[src/rtl/des_key_schedule_if.sv]
// Handshake bundle for des_key_schedule.
//   Key side    : key_valid/key_ready carry a 64-bit key and a decrypt flag; abort flushes.
//   Subkey side : subkey_valid/subkey_ready carry a 48-bit subkey, its issue position
//                 (round_idx) and a last flag; busy mirrors the RUN state.
// The slave modport belongs to the key-schedule block. The master modport is for the
// producer/consumer driving it.
interface des_key_schedule_if;
  logic        key_valid;
  logic        key_ready;
  logic [63:0] key;
  logic        decrypt;
  logic        abort;
  logic        subkey_valid;
  logic        subkey_ready;
  logic [47:0] subkey;
  logic [3:0]  round_idx;
  logic        last;
  logic        busy;

  modport master (
    output key_valid, key, decrypt, abort, subkey_ready,
    input  key_ready, subkey_valid, subkey, round_idx, last, busy
  );

  modport slave (
    input  key_valid, key, decrypt, abort, subkey_ready,
    output key_ready, subkey_valid, subkey, round_idx, last, busy
  );
endinterface

[src/rtl/des_key_schedule.sv]
// Iterative DES key schedule. One 64-bit key is accepted in IDLE. In RUN the block
// then issues the sixteen 48-bit round subkeys, one per handshake: K1..K16 for
// encrypt and K16..K1 for decrypt.
//   clk   : rising-edge clock
//   rst_n : asynchronous active-low reset
//   ks_io : key/subkey handshake bundle (slave side)
// C/D hold the rotated PC-1 halves. The subkey is PC-2 of the C/D registers only.
module des_key_schedule (
  input  logic                 clk,
  input  logic                 rst_n,
  des_key_schedule_if.slave    ks_io
);

  typedef enum logic [0:0] {StIdle, StRun} state_e;

  // DES bit numbers: 1 is the MSB of the key and of the concatenated C/D.
  localparam int unsigned Pc1Tbl [56] = '{
    57, 49, 41, 33, 25, 17,  9,  1, 58, 50, 42, 34, 26, 18,
    10,  2, 59, 51, 43, 35, 27, 19, 11,  3, 60, 52, 44, 36,
    63, 55, 47, 39, 31, 23, 15,  7, 62, 54, 46, 38, 30, 22,
    14,  6, 61, 53, 45, 37, 29, 21, 13,  5, 28, 20, 12,  4
  };

  localparam int unsigned Pc2Tbl [48] = '{
    14, 17, 11, 24,  1,  5,  3, 28, 15,  6, 21, 10,
    23, 19, 12,  4, 26,  8, 16,  7, 27, 20, 13,  2,
    41, 52, 31, 37, 47, 55, 30, 40, 51, 45, 33, 48,
    44, 49, 39, 56, 34, 53, 46, 42, 50, 36, 29, 32
  };

  state_e      state_q, state_d;
  logic [27:0] c_q, c_d, d_q, d_d;
  logic [3:0]  idx_q, idx_d;
  logic        mode_q, mode_d;

  logic [55:0] pc1_out;
  logic [55:0] cd;
  logic [47:0] pc2_out;
  logic        rot_one;

  // PC-1: pure wiring from the key port.
  always_comb begin
    pc1_out = '0;
    for (int i = 0; i < 56; i++) begin
      pc1_out[6'(55 - i)] = ks_io.key[6'(64 - Pc1Tbl[i])];
    end
  end

  // PC-2: pure wiring from the C/D registers.
  assign cd = {c_q, d_q};
  always_comb begin
    pc2_out = '0;
    for (int i = 0; i < 48; i++) begin
      pc2_out[6'(47 - i)] = cd[6'(56 - Pc2Tbl[i])];
    end
  end

  // Single-step positions are the same in both modes. For encrypt the next shift is
  // S[idx+1] and for decrypt it is S[15-idx]. Both are 1 exactly when idx is 0, 7 or 14.
  assign rot_one = (idx_q == 4'd0) || (idx_q == 4'd7) || (idx_q == 4'd14);

  always_comb begin
    state_d = state_q;
    c_d     = c_q;
    d_d     = d_q;
    idx_d   = idx_q;
    mode_d  = mode_q;
    if (ks_io.abort) begin
      state_d = StIdle;
      idx_d   = 4'd0;
    end else begin
      unique case (state_q)
        StIdle: begin
          if (ks_io.key_valid) begin
            // Encrypt preloads the first left shift so that K1 appears immediately.
            // Decrypt starts unrotated because a total shift of 28 gives K16.
            if (ks_io.decrypt) begin
              c_d = pc1_out[55:28];
              d_d = pc1_out[27:0];
            end else begin
              c_d = {pc1_out[54:28], pc1_out[55]};
              d_d = {pc1_out[26:0], pc1_out[27]};
            end
            mode_d  = ks_io.decrypt;
            idx_d   = 4'd0;
            state_d = StRun;
          end
        end
        StRun: begin
          if (ks_io.subkey_ready) begin
            if (idx_q == 4'd15) begin
              state_d = StIdle;
              idx_d   = 4'd0;
            end else begin
              idx_d = idx_q + 4'd1;
              if (mode_q) begin
                c_d = rot_one ? {c_q[0], c_q[27:1]} : {c_q[1:0], c_q[27:2]};
                d_d = rot_one ? {d_q[0], d_q[27:1]} : {d_q[1:0], d_q[27:2]};
              end else begin
                c_d = rot_one ? {c_q[26:0], c_q[27]} : {c_q[25:0], c_q[27:26]};
                d_d = rot_one ? {d_q[26:0], d_q[27]} : {d_q[25:0], d_q[27:26]};
              end
            end
          end
        end
        default: state_d = StIdle;
      endcase
    end
  end

  always_ff @(posedge clk or negedge rst_n) begin
    if (!rst_n) begin
      state_q <= StIdle;
      c_q     <= '0;
      d_q     <= '0;
      idx_q   <= 4'd0;
      mode_q  <= 1'b0;
    end else begin
      state_q <= state_d;
      c_q     <= c_d;
      d_q     <= d_d;
      idx_q   <= idx_d;
      mode_q  <= mode_d;
    end
  end

  assign ks_io.key_ready    = (state_q == StIdle);
  assign ks_io.subkey_valid = (state_q == StRun);
  assign ks_io.busy         = (state_q == StRun);
  assign ks_io.subkey       = pc2_out;
  assign ks_io.round_idx    = idx_q;
  assign ks_io.last         = (state_q == StRun) && (idx_q == 4'd15);

endmodule

[src/flat_wrapper.sv]
// flat-port wrapper written by rule: the top's interface ports become plain ports
module des_key_schedule_flat 
  (clk, rst_n, ks_io_key_valid, ks_io_key, ks_io_decrypt, ks_io_abort, ks_io_subkey_ready, ks_io_key_ready, ks_io_subkey_valid, ks_io_subkey, ks_io_round_idx, ks_io_last, ks_io_busy);
  des_key_schedule_if ks_io_i ();
  input  logic clk;
  input  logic rst_n;
  input wire logic [$bits(ks_io_i.key_valid)-1:0] ks_io_key_valid;
  input wire logic [$bits(ks_io_i.key)-1:0] ks_io_key;
  input wire logic [$bits(ks_io_i.decrypt)-1:0] ks_io_decrypt;
  input wire logic [$bits(ks_io_i.abort)-1:0] ks_io_abort;
  input wire logic [$bits(ks_io_i.subkey_ready)-1:0] ks_io_subkey_ready;
  output wire logic [$bits(ks_io_i.key_ready)-1:0] ks_io_key_ready;
  output wire logic [$bits(ks_io_i.subkey_valid)-1:0] ks_io_subkey_valid;
  output wire logic [$bits(ks_io_i.subkey)-1:0] ks_io_subkey;
  output wire logic [$bits(ks_io_i.round_idx)-1:0] ks_io_round_idx;
  output wire logic [$bits(ks_io_i.last)-1:0] ks_io_last;
  output wire logic [$bits(ks_io_i.busy)-1:0] ks_io_busy;
  assign ks_io_i.key_valid = ks_io_key_valid;
  assign ks_io_i.key = ks_io_key;
  assign ks_io_i.decrypt = ks_io_decrypt;
  assign ks_io_i.abort = ks_io_abort;
  assign ks_io_i.subkey_ready = ks_io_subkey_ready;
  assign ks_io_key_ready = ks_io_i.key_ready;
  assign ks_io_subkey_valid = ks_io_i.subkey_valid;
  assign ks_io_subkey = ks_io_i.subkey;
  assign ks_io_round_idx = ks_io_i.round_idx;
  assign ks_io_last = ks_io_i.last;
  assign ks_io_busy = ks_io_i.busy;
  des_key_schedule u_core (.clk(clk), .rst_n(rst_n), .ks_io(ks_io_i));
endmodule
[config.mk]
export PLATFORM = ihp-sg13g2
export DESIGN_NAME = des_key_schedule_flat
export DESIGN_NICKNAME = d
export VERILOG_FILES = /design/src/rtl/des_key_schedule_if.sv /design/src/rtl/des_key_schedule.sv /design/src/flat_wrapper.sv
export SDC_FILE = /design/constraint.sdc
export NUM_CORES = 1
export LEC_CHECK = 0
export ABC_AREA = 1
export CAP_MARGIN = 10
export CORE_AREA = 25 25 144 147
export CTS_CLUSTER_DIAMETER = 150
export DETAILED_ROUTE_END_ITERATION = 16
export DIE_AREA = 0 0 169 172
export DONT_BUFFER_PORTS = 1
export HOLD_SLACK_MARGIN = 0.1
export PLACE_DENSITY_LB_ADDON = 0.08
export SLEW_MARGIN = 40
export SYNTH_ARGS = -nofsm -noshare
export SYNTH_HDL_FRONTEND = slang
export SYNTH_SLANG_ARGS = --single-unit
[constraint.sdc]
create_clock -name clk -period 2.55 [get_ports clk]
set_clock_uncertainty 0.2 [all_clocks]
set_input_delay 0.3825 -clock clk [delete_from_list [all_inputs] [get_ports clk]]
set_output_delay 0.3825 -clock clk [all_outputs]
set_load 0.005 [all_outputs]
[ihp-sg13g2_excerpts/config.mk]
# From ihp-sg13g2/config.mk (excerpt)
# The design's config.mk overrides what is set with ?=.
export DONT_USE_CELLS += \
sg13g2_lgcp_1 \
sg13g2_sighold \
sg13g2_slgcp_1 \
sg13g2_dfrbp_2
export IO_PLACER_V ?= Metal2
export IO_PLACER_H ?= Metal3
export CORE_MARGIN ?= 17.5
export PLACE_DENSITY ?= 0.65
export MIN_ROUTING_LAYER    ?= Metal2
export MAX_ROUTING_LAYER    ?= Metal5
[ihp-sg13g2_excerpts/tech.lef]
# From ihp-sg13g2/lef/sg13g2_tech.lef (excerpt)
LAYER Metal1
  TYPE ROUTING ;
  DIRECTION HORIZONTAL ;
  PITCH 0.42 ;
  WIDTH 0.16 ;
END Metal1
LAYER Metal2
  TYPE ROUTING ;
  DIRECTION VERTICAL ;
  PITCH 0.48 ;
  WIDTH 0.20 ;
END Metal2
LAYER Metal3
  TYPE ROUTING ;
  DIRECTION HORIZONTAL ;
  PITCH 0.42 ;
  WIDTH 0.20 ;
END Metal3
LAYER Metal4
  TYPE ROUTING ;
  DIRECTION VERTICAL ;
  PITCH 0.48 ;
  WIDTH 0.20 ;
END Metal4
LAYER Metal5
  TYPE ROUTING ;
  DIRECTION HORIZONTAL ;
  PITCH 0.42 ;
  WIDTH 0.20 ;
END Metal5
# From ihp-sg13g2/lef/sg13g2_stdcell.lef (excerpt)
SITE CoreSite
  CLASS CORE ;
  SIZE 0.48 BY 3.78 ;
END CoreSite
[ihp-sg13g2_excerpts/setRC.tcl]
# From ihp-sg13g2/setRC.tcl (excerpt)
# kohm/um and pF/um, for estimates until the routed wires are extracted.
set_layer_rc -layer Metal2 -resistance 2.53519E-03 -capacitance 1.69121E-04
set_layer_rc -layer Metal3 -resistance 1.54329E-03 -capacitance 1.82832E-04
set_layer_rc -layer Metal4 -resistance 6.31424E-04 -capacitance 1.66454E-04
set_layer_rc -layer Metal5 -resistance 6.84051E-04 -capacitance 8.57431E-05
set_wire_rc -signal -resistance 2.07259E-03 -capacitance 1.73072E-04
set_wire_rc -clock -resistance 2.48603E-03 -capacitance 1.44812E-04
[ihp-sg13g2_excerpts/cells.lib]
/* Parts of the Liberty data used for synthesis and timing (excerpt, values as in the source).
   Cells: for some kinds of gate, the type with the most instances after synthesis of the first run.
   It also covers part of the worst setup path after synthesis of the first run. Delay tables are
   given for some arcs of that path. Further tables are examples, with their first few index points
   only. Other cells, attributes and tables are omitted. */
/* ihp-sg13g2/lib/sg13g2_stdcell_typ_1p20V_25C.lib */
library (sg13g2_stdcell_typ_1p20V_25C) {
  delay_model : table_lookup;
  capacitive_load_unit (1,pf);
  leakage_power_unit : "1pW";
  time_unit : "1ns";
  voltage_unit : "1V";
  nom_temperature : 25;
  nom_voltage : 1.2;
  operating_conditions (sg13g2_stdcell_typ_1p20V_25C) {
    process : 1;
    temperature : 25;
    voltage : 1.2;
  }
  power_lut_template (POWER_7x7ds1) {
    variable_1 : input_transition_time;
    variable_2 : total_output_net_capacitance;
  }
  lu_table_template (TIMING_DELAY_7x7ds1) {
    variable_1 : input_net_transition;
    variable_2 : total_output_net_capacitance;
  }
  power_lut_template (passive_POWER_7x1ds1) {
    variable_1 : input_transition_time;
  }
  cell (sg13g2_buf_1) {
    area : 7.2576;
    cell_leakage_power : 110.317;
    pin (X) {
      direction : "output";
      function : "A";
      max_capacitance : 0.3;
    }
    pin (A) {
      direction : "input";
      capacitance : 0.00226339;
    }
  }
  cell (sg13g2_buf_8) {
    area : 23.5872;
    pin (X) {
      direction : "output";
      function : "A";
      max_capacitance : 2.4;
      timing () {
        related_pin : "A";
        timing_sense : positive_unate;
        timing_type : combinational;
        cell_fall (TIMING_DELAY_7x7ds1) {
          index_1 ("0.0186, 0.0966, 0.174, 0.3294, 0.6408, 1.263, 2.5074");
          index_2 ("0.001, 0.1872, 0.312, 0.5184, 0.864, 1.44, 2.4");
          values ( \
            "0.0630408, 0.128584, 0.164302, 0.222447, 0.319423, 0.480942, 0.749679", \
            "0.100198, 0.166951, 0.202729, 0.260967, 0.357986, 0.519298, 0.787991", \
            "0.124937, 0.193854, 0.229647, 0.287936, 0.384826, 0.546217, 0.814808", \
            "0.160674, 0.234479, 0.270332, 0.328381, 0.425315, 0.58644, 0.855168", \
            "0.209615, 0.292884, 0.329405, 0.386781, 0.483137, 0.643491, 0.912004", \
            "0.270826, 0.368124, 0.405768, 0.465241, 0.5607, 0.720198, 0.98756", \
            "0.347584, 0.465706, 0.509064, 0.569767, 0.666411, 0.82741, 1.09411" \
          );
        }
      }
    }
    pin (A) {
      direction : "input";
      capacitance : 0.00856578;
    }
  }
  cell (sg13g2_dfrbpq_1) {
    area : 48.9888;
    cell_leakage_power : 510.516;
    pin (Q) {
      direction : "output";
      function : "IQ";
      max_capacitance : 0.3;
    }
    pin (CLK) {
      direction : "input";
      capacitance : 0.00276968;
      internal_power () {
        rise_power (passive_POWER_7x1ds1) {
          index_1 ("0.0186, 0.0966");
          values ( \
            "0.0110468, 0.0106605" \
          );
        }
      }
    }
    pin (D) {
      direction : "input";
      capacitance : 0.00141962;
    }
    pin (RESET_B) {
      direction : "input";
      capacitance : 0.00508666;
    }
    ff (IQ,IQN) {
      clear : "RESET_B'";
      clocked_on : "CLK";
      next_state : "D";
    }
  }
  cell (sg13g2_inv_2) {
    area : 7.2576;
    pin (Y) {
      direction : "output";
      function : "!(A)";
      max_capacitance : 0.6;
      timing () {
        related_pin : "A";
        timing_sense : negative_unate;
        timing_type : combinational;
        cell_rise (TIMING_DELAY_7x7ds1) {
          index_1 ("0.0186, 0.0966, 0.174, 0.3294, 0.6408, 1.263, 2.5074");
          index_2 ("0.001, 0.0468, 0.078, 0.1296, 0.216, 0.36, 0.6");
          values ( \
            "0.0178818, 0.0843021, 0.127549, 0.198992, 0.318416, 0.517816, 0.849262", \
            "0.0336635, 0.126716, 0.171697, 0.243441, 0.362913, 0.562381, 0.893961", \
            "0.0413265, 0.160105, 0.210484, 0.285225, 0.40538, 0.604393, 0.936297", \
            "0.0504743, 0.212087, 0.275556, 0.362528, 0.490817, 0.692684, 1.02415", \
            "0.0607632, 0.287058, 0.372857, 0.486796, 0.641531, 0.862875, 1.20346", \
            "0.0707555, 0.383972, 0.507, 0.661913, 0.86813, 1.14253, 1.5285", \
            "0.0768273, 0.504002, 0.678295, 0.903117, 1.18919, 1.56176, 2.05379" \
          );
        }
      }
    }
    pin (A) {
      direction : "input";
      capacitance : 0.00567488;
    }
  }
  cell (sg13g2_nand3_1) {
    area : 9.072;
    cell_leakage_power : 87.1848;
    pin (Y) {
      direction : "output";
      function : "!(A*B*C)";
      max_capacitance : 0.3;
      internal_power () {
        related_pin : "C";
        rise_power (POWER_7x7ds1) {
          index_1 ("0.0186, 0.0966");
          index_2 ("0.001, 0.0234");
          values ( \
            "0.00232837, 0.00234017", \
            "0.00211818, 0.00223454" \
          );
        }
      }
    }
    pin (A) {
      direction : "input";
      capacitance : 0.00287977;
    }
    pin (B) {
      direction : "input";
      capacitance : 0.00300949;
    }
    pin (C) {
      direction : "input";
      capacitance : 0.00297917;
    }
  }
  cell (sg13g2_nor2_1) {
    area : 7.2576;
    cell_leakage_power : 82.9235;
    pin (Y) {
      direction : "output";
      function : "!(A+B)";
      max_capacitance : 0.3;
      timing () {
        related_pin : "B";
        timing_sense : negative_unate;
        timing_type : combinational;
        cell_fall (TIMING_DELAY_7x7ds1) {
          index_1 ("0.0186, 0.0966, 0.174, 0.3294, 0.6408, 1.263, 2.5074");
          index_2 ("0.001, 0.0234, 0.039, 0.0648, 0.108, 0.18, 0.3");
          values ( \
            "0.0219387, 0.0737406, 0.108211, 0.165142, 0.260506, 0.419373, 0.68405", \
            "0.0431965, 0.119781, 0.157191, 0.215366, 0.310773, 0.469518, 0.734276", \
            "0.0545436, 0.154157, 0.198188, 0.261703, 0.359724, 0.518755, 0.783124", \
            "0.0688692, 0.205559, 0.262306, 0.339533, 0.449556, 0.615191, 0.880689", \
            "0.0873237, 0.280785, 0.358076, 0.459941, 0.597672, 0.790102, 1.0737", \
            "0.10902, 0.384406, 0.495475, 0.63532, 0.822689, 1.06863, 1.40788", \
            "0.131103, 0.515321, 0.67762, 0.882984, 1.14255, 1.48329, 1.92656" \
          );
        }
      }
    }
    pin (A) {
      direction : "input";
      capacitance : 0.00304068;
    }
    pin (B) {
      direction : "input";
      capacitance : 0.00291906;
    }
  }
}
---- After elaboration in Yosys (flattened, before gate mapping) ----
Index checks and enable logic that the tools add are counted.
storage, ports and cells
  register bits after elaboration ......... 62
  bits of input ports ..................... 70
  output and inout port bits .............. 56
  word-level logic and storage cells ...... 49
operators by class
  add/sub/neg operators ................... 1
  equality and inequality tests ........... 8
  mux-type cells .......................... 26
  bitwise logic cells ..................... 2
  reductions and logical operators ........ 7
operator list
  kind                                                              count
  28-bit 2-to-1 mux                                                 13
  28-bit case mux with 2 select lines                               2
  4-bit 2-to-1 mux                                                  4
  4-bit == test (second input constant)                             2
  4-bit case mux with 2 select lines                                1
  2-bit != test (second input constant)                             3
  3-bit != test (second input constant)                             2
  5-bit 2-to-1 mux                                                  1
  4-bit by 1-bit adder with 4-bit output (second input constant)    1
  4-bit by 3-bit == test with 1-bit output (second input constant)  1
  4-bit zero test                                                   1
  1-bit 2-to-1 mux                                                  4
  4-bit AND reduction                                               1
  3-bit AND reduction                                               1
  1-bit logical OR                                                  2
  1-bit NOT                                                         2
  1-bit case mux with 2 select lines                                1
  2-bit AND reduction                                               1
  1-bit logical AND                                                 1

---- Longest topological paths before layout ----
Gate-level depths: netlist of the first run.
  depth in word-level cells ............... 8
  depth in mapped cells ................... 11
  gate-level depth less buffers ........... 10

---- Worst setup path before layout of the first run ----
No wires, ideal clock.
  path type ............................... input to register
  start ................................... input ks_io_key_valid
  end ..................................... register u_core.d_q[22]
  setup time .............................. 0.124 ns
  data arrival time ....................... 1.097 ns
  required time ........................... 2.226 ns
  slack ................................... 1.129 ns
  stages .................................. 11
  path buffers ............................ 3
  cell sequence ........................... inv_1 -> o21ai_1 -> inv_1 -> nor2_1 -> nand2_1 -> buf_8 -> inv_2 -> buf_8 -> buf_4 -> nor2_1 -> a21oi_1
on the way
  word-level cells in the longest chain between the ends .. 2
ends and longest elaborated chain
  element                        line                     source
  start: declaration             flat_wrapper.sv:7        input wire logic [$bits(ks_io_i.key_valid)-1:0] ks_io_key_valid;
  2-bit != test (no line)        --
  4-bit AND reduction (no line)  --
  end signal: assignment         des_key_schedule.sv:115  d_q <= '0;
  end signal: assignment         des_key_schedule.sv:121  d_q <= d_d;
  end: declaration               des_key_schedule.sv:32   logic [27:0] c_q, c_d, d_q, d_d;
Every way passes these cells.
A chain may end at the register's enable or synchronous reset.

---- Final worst setup path of the first run ----
  start ................................... input ks_io_subkey_ready
  end ..................................... register u_core.d_q[17]
on the way
  word-level cells in the longest chain between the ends .. 2
ends and longest elaborated chain
  element                        line                source
  start: declaration             flat_wrapper.sv:11  input wire logic [$bits(ks_io_i.subkey_ready)-1:0] ks_io_subkey_ready;
  2-bit != test (no line)        --
  4-bit AND reduction (no line)  --
Every way passes these cells.

---- The excerpt's cells in the synthesized netlist of the first run ----
cells by type
  cell type         count  area (µm²)
  nand3_1           207    1877.9
  buf_1             72     522.5
  dfrbpq_1          62     3037.3
  nor2_1            38     275.8
  buf_8             4      94.3
  inv_2             1      7.3
  other types (19)  249    2471.2
  total             633    8286.3

---- Slew, load and delay along the worst setup path after synthesis of the first run ----
No wires, ideal clock.
launch
  path type ............................... input to register
  input arrival ........................... 0.3825 ns
arcs
  cell type  pins     transitions   input slew (ns)  load (pF)  arc delay (ns)  output arrival (ns)
  inv_1      A to Y   rise to fall  0.0000           0.0060     0.0254          0.4079
  o21ai_1    A2 to Y  fall to rise  0.0213           0.0058     0.0936          0.5015
  inv_1      A to Y   rise to fall  0.0978           0.0116     0.0770          0.5785
  nor2_1     B to Y   fall to rise  0.0555           0.0029     0.0582          0.6367
  nand2_1    A to Y   rise to fall  0.0502           0.0084     0.0730          0.7097
  buf_8      A to X   fall to fall  0.0641           0.0216     0.0920          0.8018
  inv_2      A to Y   fall to rise  0.0252           0.0114     0.0348          0.8366
  buf_8      A to X   rise to rise  0.0316           0.0334     0.0749          0.9114
  buf_4      A to X   rise to rise  0.0306           0.0299     0.1009          1.0123
  nor2_1     B to Y   rise to fall  0.0470           0.0028     0.0346          1.0469
  a21oi_1    B1 to Y  fall to rise  0.0296           0.0014     0.0506          1.0975
end of the path
  data arrival time ....................... 1.0975 ns
  required time ........................... 2.2264 ns
  slack ................................... 1.1290 ns

==> results of run 1 <==
## area by class of cell
| type | count | area [sq um] | share of cell area [%] |
|---|---|---|---|
| clock buffers | 17 | 392 | 4.27 |
| clock inverters | 2 | 10.9 | 0.118 |
| inverters | 33 | 187 | 2.03 |
| multi-input cells | 437 | 4010 | 43.6 |
| flip-flops and latches | 62 | 3040 | 33.1 |
| tie cells | 16 | 116 | 1.26 |
| repair buffers | 132 | 1440 | 15.7 |
## sequential cells by signal, summed over array words and instances (netlist names)
| register | flops |
|---|---|
| u_core.ks_io.busy | 1 |
| u_core.mode_q | 1 |
| u_core.d_q | 28 |
| u_core.c_q | 28 |
| u_core.ks_io.round_idx | 4 |
## stage by stage
stage | util (%) | cell area [sq um] | hold WS, ns | total power, mW | setup slack, ns
after floorplan | - | 8400 | 0.0870 | 2.41 | 1.13
after global placement | 56.4 | 7840 | 0.102 | 2.48 | 0.607
after detailed placement | 56.4 | 7840 | 0.107 | 2.50 | 0.595
after CTS | 65.6 | 9110 | 0.111 | 3.35 | 0.256
after global routing | 66.1 | 9190 | 0.136 | 3.53 | 0.145
final | 66.1 | 9190 | 0.111 | 3.35 | 0.260
## synthesized netlist by cell type (all sizes together) (3+ instances only)
cell type  instances  area (sq um)
nand3            207          1880
buf              100          1050
nand2             86           704
dfrbpq            62          3040
nor2              40           298
a21oi             36           327
inv               33           187
a221oi            31           450
o21ai             28           254
nand4              3          32.7
## how the worst max path moves through the flow
stage | start | to | slack [ns] | cells after the start
global placement | u_core.ks_io.round_idx[0] | u_core.d_q[20] | 0.61 | 9
floorplan | ks_io_key_valid | u_core.d_q[22] | 1.13 | 11
CTS | rst_n | u_core.d_q[10] | 0.26 | 1
global route | u_core.ks_io.busy | u_core.d_q[19] | 0.15 | 11
finish | ks_io_subkey_ready | u_core.d_q[17] | 0.26 | 11
detailed placement | u_core.ks_io.round_idx[0] | u_core.d_q[20] | 0.59 | 9
## power by group through the flow
stage / registers, mW / clock network (mW) / logic (mW)
6_report: 1.77 / 0.760 / 0.821
5_1_grt: 1.80 / 0.820 / 0.915
4_1_cts: 1.78 / 0.771 / 0.797
3_5_place_dp: 1.79 / 0 / 0.717
3_3_place_gp: 1.78 / 0 / 0.695
2_1_floorplan: 1.70 / 0 / 0.709
## tightest hold or removal path, delay by kind of cell, from the launching register on
kind	cells	cell delay, ns
buf+inv	1	0.04
compound gates	1	0.05
flops	1	0.19
## routing by layer
layer	up-vias	routed length [um]
Metal1	2345	-
Metal2	2223	9630
Metal3	262	8290
Metal4	0	1310
Metal5	-	0
## cell families after synthesis
kind of cell | after synthesis
other | 1
DFF | 62
and+or+nand+nor | 340
buffers and inverters | 133
AOI/OAI and AO/OA | 97
==> impl_metrics.csv, run 1 <==
group,metric,value,unit
timing,tns,0,ns
power,seq_power_share,52.8,%
drt,drt-vias-per-instance,6.91,
worst_setup_path,cp-start-kind,"primary input",
clock_network,cts-root-buf,"buf_4",
power,p_clk_share,22.7,%
global_route,grt_max_degree,63,
outcome,violations,"max-fanout violations",
die,coreArea,13900,sq um
clock_network,postCtsResizedCells,0,
synth,yosys_warnings,1,
die,die_w,169,um
cells_and_area,finalNonFillerCells,699,
worst_setup_path,worstPathCellList,"dlygate4sd3_1 -> nand2_1 -> o21ai_1 -> inv_1 -> nor2_1 -> nand2_1 -> buf_1 -> buf_1 -> a221oi_1 -> dlygate4sd3_1 -> a21oi_1",
synth,synthSimpleGateAreaFrac,35.6,%
cells_and_area,syn_to_final_growth,10.9,%
placed_design,placed_cells,616,
worst_setup_path,r2r_cells,11,
die,rows,31,
timing,setup_viol,0,
worst_setup_path,end_kind,"flip-flop",
worst_setup_path,rr_startpoint,"u_core.ks_io.busy",
synth,dominantRegCellSynth,"dfrbpq_1",
hold_path,hold_path_class,"reg -> reg",
synth,avgSynthCellArea,13.1,sq um
clock_network,cts_hold_buf,53,
cells_and_area,nFillCells,692,
drt,drt_iter0_drc,357,
synth,syn_area,8290,sq um
global_route,grt_pass1_vias,4580,
hold_path,hold_end,"u_core.c_q[6]",
cells_and_area,final_cell_mix,"nand3_1 (207), buf_1 (79), nand2_1 (64)",
synth,syn_inst,633,
power,max-vdd-ir-drop,0.00890,V
die,die_h,172,um
power,pwr-share-comb,24.5,%
worst_setup_path,ff2ff_setup_slack,0.30,ns
drt,final_antenna_net_count,0,
timing,rsz0062_at_grt,"false",
worst_setup_path,criticalPathCategory,"in -> reg",
timing,period_minus_slack,2.29,ns
clock_network,cts-htree-levels,4,
worst_setup_path,cp.arrival,2.30,ns
power,p_int,2.40,mW
clock_network,cts.sinks,62,
timing,post-route-period-util,89.8,%
worst_setup_path,crit_required,2.56,ns
drt,vias,4830,
global_route,grt_usage,8.74,%
global_route,gr-max-usage-layer,"Metal2",
synth,synth_compound_area_share,12.7,%
power,powerDensity,364,nW/um^2
clock_network,clock_path_buffers,2,
outcome,run_status,"finished with violations",
synth,seq_area_frac_synth,36.7,%
worst_setup_path,cpMaxStageDelayCell,"dlygate4sd3_1",
worst_setup_path,worstReg2RegEnd,"u_core.d_q[17]",
timing,hold_viol,0,
worst_setup_path,worst_path_dominant_cell_family,"buffers and inverters",
global_route,grt_pass1_wl,29.5,mm
drt,wl,19.2,mm
synth,synthXorXnorAreaFrac,0,%
power,p_sw,948,uW
synth,synth_comb_area_leader,"simple AND/OR/NAND/NOR gates",
timing,slew_headroom,82.2,%
global_route,use_metal2,22.8,%
cells_and_area,drive_gt1_share,6.15,%
hold_path,holdPathStages,2,
synth,ys_seq_elements,62,
cells_and_area,num_antenna_cells,0,
cells_and_area,fin_nets,769,
power,switching_share,28.3,%
drt,drc,0,
clock_network,cts_tree,"done",
clock_network,path_clk_slew,0.03,ns
worst_setup_path,cp.buffers_inverters,5,
clock_network,cts_setup_buffers,0,
timing,final_max_slew_viol_count,0,
timing,worst-slew-pin-transition,0.446,ns
clock_network,numCtsBuffers,17,
die,initial_core_util,59.6,%
placed_design,place_congestion,0.536,
global_route,grt_overflow,0,
global_route,metal3_usage,13.1,%
placed_design,port_buffers,0,
cells_and_area,final_common_cell,"nand3_1",
die,dieArea,29100,sq um
worst_setup_path,cpPeakStageDelay,0.42,ns
worst_setup_path,path_max_fanout,8,
placed_design,hpwl,13.8,mm
run,maxCapViolations,0,
timing,drv_fanout,1,
timing,fmax,437,MHz
drt,drt-pass1-iter-count,5,
clock_network,clk_latency,0.33,ns
global_route,antenna_found_initial,0,
die,tapCellCount,0,
power,p_leak,353,nW
hold_path,hp-start,"u_core.c_q[6]",
global_route,use_metal4,0.269,%
synth,synthMuxAreaShare,0,%
drt,wl_per_cell,27.5,um
die,ios,126,
synth,ys_types,25,
(Power assumes the default switching activity.)
==> run 2: changes to the inputs <==
--- a/config.mk
+++ b/config.mk
@@ -7,10 +7,10 @@
 export LEC_CHECK = 0
 export ABC_AREA = 1
 export CAP_MARGIN = 10
-export CORE_AREA = 25 25 144 147
+export CORE_AREA = 18 18 137 140
 export CTS_CLUSTER_DIAMETER = 150
 export DETAILED_ROUTE_END_ITERATION = 16
-export DIE_AREA = 0 0 169 172
+export DIE_AREA = 0 0 155 158
 export DONT_BUFFER_PORTS = 1
 export HOLD_SLACK_MARGIN = 0.1
 export PLACE_DENSITY_LB_ADDON = 0.08
==> run 2 against run 1 <==
Net effect:
- the run still ends with max-fanout violations unresolved
- non-clock buffer count grew 3
- clock power decreased by 0.9%
- critical path depth stayed put
- count of clock-buffer cells in the layout unchanged
- die area down 16%
- sequential power about the same
- largest cell class unchanged
- worst hold slack improved by 0.0019 ns
- routed wire length fell by 3.4%
- via count down 1.8%
- cell area rose by 0.71%
- flip-flop and latch count is the same
==> impl_metrics.csv, run 2 (same netlist as run 1, synthesis figures left out) <==
group,metric,value,unit
clock_network,clk_latency,0.33,ns
drt,wl_metal3,7.88,mm
timing,setup_viol,0,
timing,worst-slew-pin-transition,0.288,ns
placed_design,hpwl,13.3,mm
cells_and_area,finalNonFillerCells,702,
clock_network,cts_tree,"done",
drt,vias,4742,
placed_design,port_buffers,0,
die,tapCellCount,0,
cells_and_area,final_cell_mix,"nand3_1 (207), buf_1 (74), nand2_1 (64)",
die,die_h,158,um
timing,hold_viol,0,
cells_and_area,num_antenna_cells,0,
timing,final_max_slew_viol_count,0,
outcome,violations,"max-fanout violations",
hold_path,holdPathStages,2,
worst_setup_path,worst_path_dominant_cell_family,"buffers and inverters",
timing,fmax,455,MHz
die,ios,126,
worst_setup_path,crit_required,2.56,ns
clock_network,cts_setup_buffers,0,
clock_network,path_clk_slew,0.03,ns
worst_setup_path,cpPeakStageDelay,0.41,ns
worst_setup_path,r2r_cells,9,
timing,drv_fanout,1,
timing,post-route-period-util,86.2,%
drt,wl_metal2,9.84,mm
placed_design,pre_cts_slack,0.671,ns
cells_and_area,drive_gt1_share,6.70,%
worst_setup_path,cpMaxStageDelayCell,"dlygate4sd3_1",
drt,drt_iter0_drc,403,
run,maxCapViolations,0,
drt,wl,18.6,mm
worst_setup_path,path_max_fanout,8,
cells_and_area,syn_to_final_growth,11.7,%
clock_network,clock_path_buffers,2,
worst_setup_path,worstReg2RegEnd,"u_core.d_q[25]",
clock_network,cts-htree-levels,4,
drt,dr_wl_metal4,845,um
drt,drc,0,
timing,period_minus_slack,2.20,ns
placed_design,placed_cells,616,
hold_path,hp-start,"u_core.c_q[16]",
die,coreArea,14300,sq um
die,dieArea,24500,sq um
worst_setup_path,worstPathCellList,"dlygate4sd3_1 -> nand2_1 -> o21ai_1 -> inv_1 -> nor2_1 -> nand2_1 -> buf_1 -> buf_1 -> a221oi_1 -> dlygate4sd3_1 -> a21oi_1",
global_route,grt_overflow,0,
worst_setup_path,ff2ff_setup_slack,0.42,ns
hold_path,hold_end,"u_core.c_q[16]",
hold_path,hold_path_class,"reg -> reg",
worst_setup_path,cp.buffers_inverters,5,
power,p_leak,381,nW
timing,tns,0,ns
drt,wl_per_cell,26.5,um
outcome,run_status,"finished with violations",
global_route,grt_usage,10.2,%
timing,rsz0062_at_grt,"false",
die,initial_core_util,57.8,%
clock_network,cts-root-buf,"buf_4",
worst_setup_path,criticalPathCategory,"in -> reg",
drt,final_antenna_net_count,0,
clock_network,numCtsBuffers,17,
worst_setup_path,rr_startpoint,"u_core.ks_io.round_idx[1]",
global_route,grt_pass1_wl,29.0,mm
power,max-vdd-ir-drop,0.00425,V
worst_setup_path,end_kind,"flip-flop",
global_route,grt_pass1_vias,4552,
timing,slew_headroom,88.5,%
die,rows,32,
global_route,antenna_found_initial,0,
die,die_w,155,um
timing,layout_setup_ws,0.353,ns
drt,drt-pass1-iter-count,5,
cells_and_area,fin_nets,772,
worst_setup_path,cp-start-kind,"primary input",
drt,drt-vias-per-instance,6.75,
power,finalPower,3.34,mW
worst_setup_path,cp.arrival,2.21,ns
global_route,grt_max_degree,63,
power,powerDensity,361,nW/um^2
cells_and_area,nFillCells,719,
placed_design,place_congestion,0.489,
cells_and_area,final_common_cell,"nand3_1",
clock_network,cts.sinks,62,
[run 2: cell type report]
type	instances	area (sq um)	area share (%)
sequential	62	3040	32.8
clock inverter	2	10.9	0.118
tie	16	116	1.25
multi-input combinational	437	4010	43.3
clock buffer	17	392	4.24
inverter	33	187	2.02
timing repair buffer	135	1500	16.3
[run 2: worst register-to-register path, stage by stage, from the launching register on]
cell	delay (ns)
dfrbpq_1	0.25
nand3_1	0.20
nor2_1	0.13
nand2_1	0.09
nand2_1	0.19
buf_1	0.22
buf_1	0.17
a221oi_1	0.07
dlygate4sd3_1	0.41
a21oi_1	0.07
[run 2: how the worst max path moves through the flow]
stage	startpoint	endpoint	slack, ns	cells after the start
5_1_grt	ks_io_subkey_ready	u_core.d_q[25]	0.18	11
3_3_place_gp	ks_io_key_valid	u_core.d_q[4]	0.69	10
3_5_place_dp	ks_io_key_valid	u_core.c_q[22]	0.67	9
4_1_cts	rst_n	u_core.ks_io.round_idx[1]	0.25	1
6_report	ks_io_subkey_ready	u_core.d_q[25]	0.35	11
2_1_floorplan	ks_io_key_valid	u_core.d_q[22]	1.13	11
[run 2: repair_timing]
item	4_1_cts	5_1_grt
gates resized for setup	0	0
hold buffers	57	0
hold endpoints to repair	101	0
[run 2: stage by stage]
step	util [%]	cell area, sq um	hold slack [ns]
6_report	64.5	9250	0.113
5_1_grt	64.5	9250	0.131
4_1_cts	64.0	9180	0.114
3_5_place_dp	54.7	7850	0.109
3_3_place_gp	54.7	7850	0.101
2_1_floorplan	-	8400	0.0870
[run 2: layer usage]
| metal | track usage (%) | part of all wire (%) |
|---|---|---|
| Metal2 | 27.5 | 53 |
| Metal3 | 15.0 | 42 |
| Metal4 | 0 | 4.5 |
| Metal5 | 0 | 0.065 |
[run 2: power breakdown]
part	switching (mW)	internal, mW
Sequential	0.167	1.60
Clock	0.279	0.474
Combinational	0.490	0.335
Total	0.935	2.41
==> run 3: changes to the inputs <==
--- a/config.mk
+++ b/config.mk
@@ -7,10 +7,12 @@
 export LEC_CHECK = 0
 export ABC_AREA = 1
 export CAP_MARGIN = 10
-export CORE_AREA = 18 18 137 140
+export CELL_PAD_IN_SITES_DETAIL_PLACEMENT = 0
+export CELL_PAD_IN_SITES_GLOBAL_PLACEMENT = 1
+export CORE_AREA = 18 18 146 149
 export CTS_CLUSTER_DIAMETER = 150
 export DETAILED_ROUTE_END_ITERATION = 16
-export DIE_AREA = 0 0 155 158
+export DIE_AREA = 0 0 164 167
 export DONT_BUFFER_PORTS = 1
 export HOLD_SLACK_MARGIN = 0.1
 export PLACE_DENSITY_LB_ADDON = 0.08
==> run 3 against run 2 <==
Net effect:
- global-route usage down 0.47 points
- combinational power about the same
- clock power up 1%
- first-iteration DRC count down 5.2%
- fmax up 6.4%
- count of clock-buffer cells in the layout unchanged
- critical endpoint is now u_core.d_q[19]
- the flow still finishes with violations (max-fanout violations)
- die area up 12%
==> impl_metrics.csv, run 3 (same netlist as run 1, synthesis figures left out) <==
group,metric,value,unit
clock_network,cts_setup_buffers,0,
power,max-vdd-ir-drop,0.00361,V
hold_path,hold_path_class,"reg -> reg",
worst_setup_path,crit_start,"u_core.ks_io.round_idx[1]",
outcome,violations,"max-fanout violations",
die,ios,126,
cells_and_area,final_area,9210,sq um
die,tapCellCount,0,
clock_network,cts-htree-levels,4,
cells_and_area,num_antenna_cells,0,
power,finalPower,3.35,mW
cells_and_area,final_cell_mix,"nand3_1 (207), buf_1 (81), nand2_1 (64)",
worst_setup_path,r2r_cells,9,
worst_setup_path,cp.arrival,2.07,ns
global_route,grt_pass1_vias,4751,
cells_and_area,multi_input_area,4010,sq um
die,die_w,164,um
worst_setup_path,cp-start-kind,"flip-flop",
timing,holdWs,0.108,ns
placed_design,place_congestion,0.504,
timing,hold_viol,0,
drt,drt-vias-per-instance,6.72,
die,coreArea,16400,sq um
cells_and_area,fin_nets,772,
outcome,run_status,"finished with violations",
drt,vias,4715,
worst_setup_path,cpPeakStageDelay,0.41,ns
timing,setup_viol,0,
worst_setup_path,criticalPathCategory,"reg -> reg",
clock_network,clock_path_buffers,2,
worst_setup_path,path_max_fanout,8,
global_route,grt_pass1_wl,31.1,mm
worst_setup_path,crit_required,2.55,ns
placed_design,hpwl,14.0,mm
cells_and_area,nFillCells,964,
clock_network,cts.sinks,62,
drt,final_antenna_net_count,0,
power,powerDensity,364,nW/um^2
die,initial_core_util,50.5,%
clock_network,cts_tree,"done",
drt,wl,19.6,mm
timing,final_max_slew_viol_count,0,
worst_setup_path,worstPathCellList,"nand3_1 -> nor2_1 -> nand2_1 -> nand2_1 -> buf_1 -> buf_1 -> a221oi_1 -> dlygate4sd3_1 -> a21oi_1",
cells_and_area,regArea,3040,sq um
cells_and_area,drive_gt1_share,6.27,%
cells_and_area,syn_to_final_growth,11.2,%
worst_setup_path,ff2ff_setup_slack,0.48,ns
worst_setup_path,worstReg2RegEnd,"u_core.d_q[19]",
timing,fmax,484,MHz
worst_setup_path,crit_end,"u_core.d_q[19]",
global_route,grt_max_degree,63,
clock_network,cts-root-buf,"buf_4",
timing,worst-slew-pin-transition,0.288,ns
worst_setup_path,rr_startpoint,"u_core.ks_io.round_idx[1]",
timing,slew_headroom,88.5,%
drt,wl_per_cell,27.9,um
global_route,grt_usage,9.74,%
clock_network,clk_latency,0.33,ns
timing,drv_fanout,1,
run,maxCapViolations,0,
worst_setup_path,end_kind,"flip-flop",
power,p_leak,494,nW
die,rows,34,
global_route,antenna_found_initial,0,
timing,period_minus_slack,2.07,ns
drt,drt_iter0_drc,382,
placed_design,dpl_cell_area,7860,sq um
drt,drc,0,
timing,rsz0062_at_grt,"false",
cells_and_area,final_common_cell,"nand3_1",
cells_and_area,post-route-util,56.1,%
die,dieArea,27400,sq um
drt,drt-pass1-iter-count,4,
timing,tns,0,ns
timing,post-route-period-util,81.0,%
clock_network,path_clk_slew,0.03,ns
global_route,grt_overflow,0,
placed_design,port_buffers,0,
clock_network,numCtsBuffers,17,
die,die_h,167,um
worst_setup_path,cpMaxStageDelayCell,"dlygate4sd3_1",
-- run 3: cell types whose count changed in the layout (fill, tap and decap cells not counted) --
cell / previous run / this run
dlygate4sd3_1: 57 / 53
buf_2: 4 / 1
buf_1: 74 / 81
-- run 3: repair_timing --
action,CTS,global route
hold buffers,53,0
setup endpoints to repair,0,0
endpoints found under the hold margin,101,0
gates resized for setup,0,0
-- run 3: per-layer routing --
metal	track usage, %	routed length [um]	vias to the layer above
Metal5	0	31	-
Metal2	24.7	9900	2162
Metal1	-	-	2352
Metal4	0.310	1040	4
Metal3	14.9	8590	197
-- run 3: report_power, final --
group	total (mW)	internal (mW)	switching (mW)
logic	0.828	0.329	0.499
registers	1.76	1.60	0.167
clock network	0.762	0.474	0.287
-- run 3: metrics by stage --
stage,std cells,setup WS [ns]
2_1_floorplan,648,1.13
3_3_place_gp,619,0.682
3_5_place_dp,619,0.664
4_1_cts,691,0.169
5_1_grt,702,0.283
6_report,702,0.484
-- run 3: worst min path at each step --
| stage | cells past startpoint | end | start |
|---|---|---|---|
| floorplan | 2 | u_core.c_q[7] | u_core.c_q[7] |
| finish | 2 | u_core.c_q[7] | u_core.c_q[7] |
| global placement | 2 | u_core.c_q[23] | u_core.c_q[23] |
| CTS | 2 | u_core.c_q[7] | u_core.c_q[7] |
| detailed placement | 2 | u_core.c_q[10] | u_core.c_q[10] |
| global route | 2 | u_core.d_q[2] | u_core.d_q[2] |
-- run 3: final cells by class --
cell class / count / share of cell area (%)
clock inverters: 2 / 0.118
flip-flops and latches: 62 / 33.0
inverters: 33 / 2.03
tie cells: 16 / 1.26
repair buffers: 135 / 15.9
multi-input cells: 437 / 43.5
clock buffers: 17 / 4.25
-- run 3: worst max-delay path: cells and delay by family, from the launching register on --
kind	cells	cell delay, ns
buffers and inverters	3	0.83
AND/OR/NAND/NOR	4	0.50
flip-flops	1	0.25
AO/OA/AOI/OAI	2	0.15
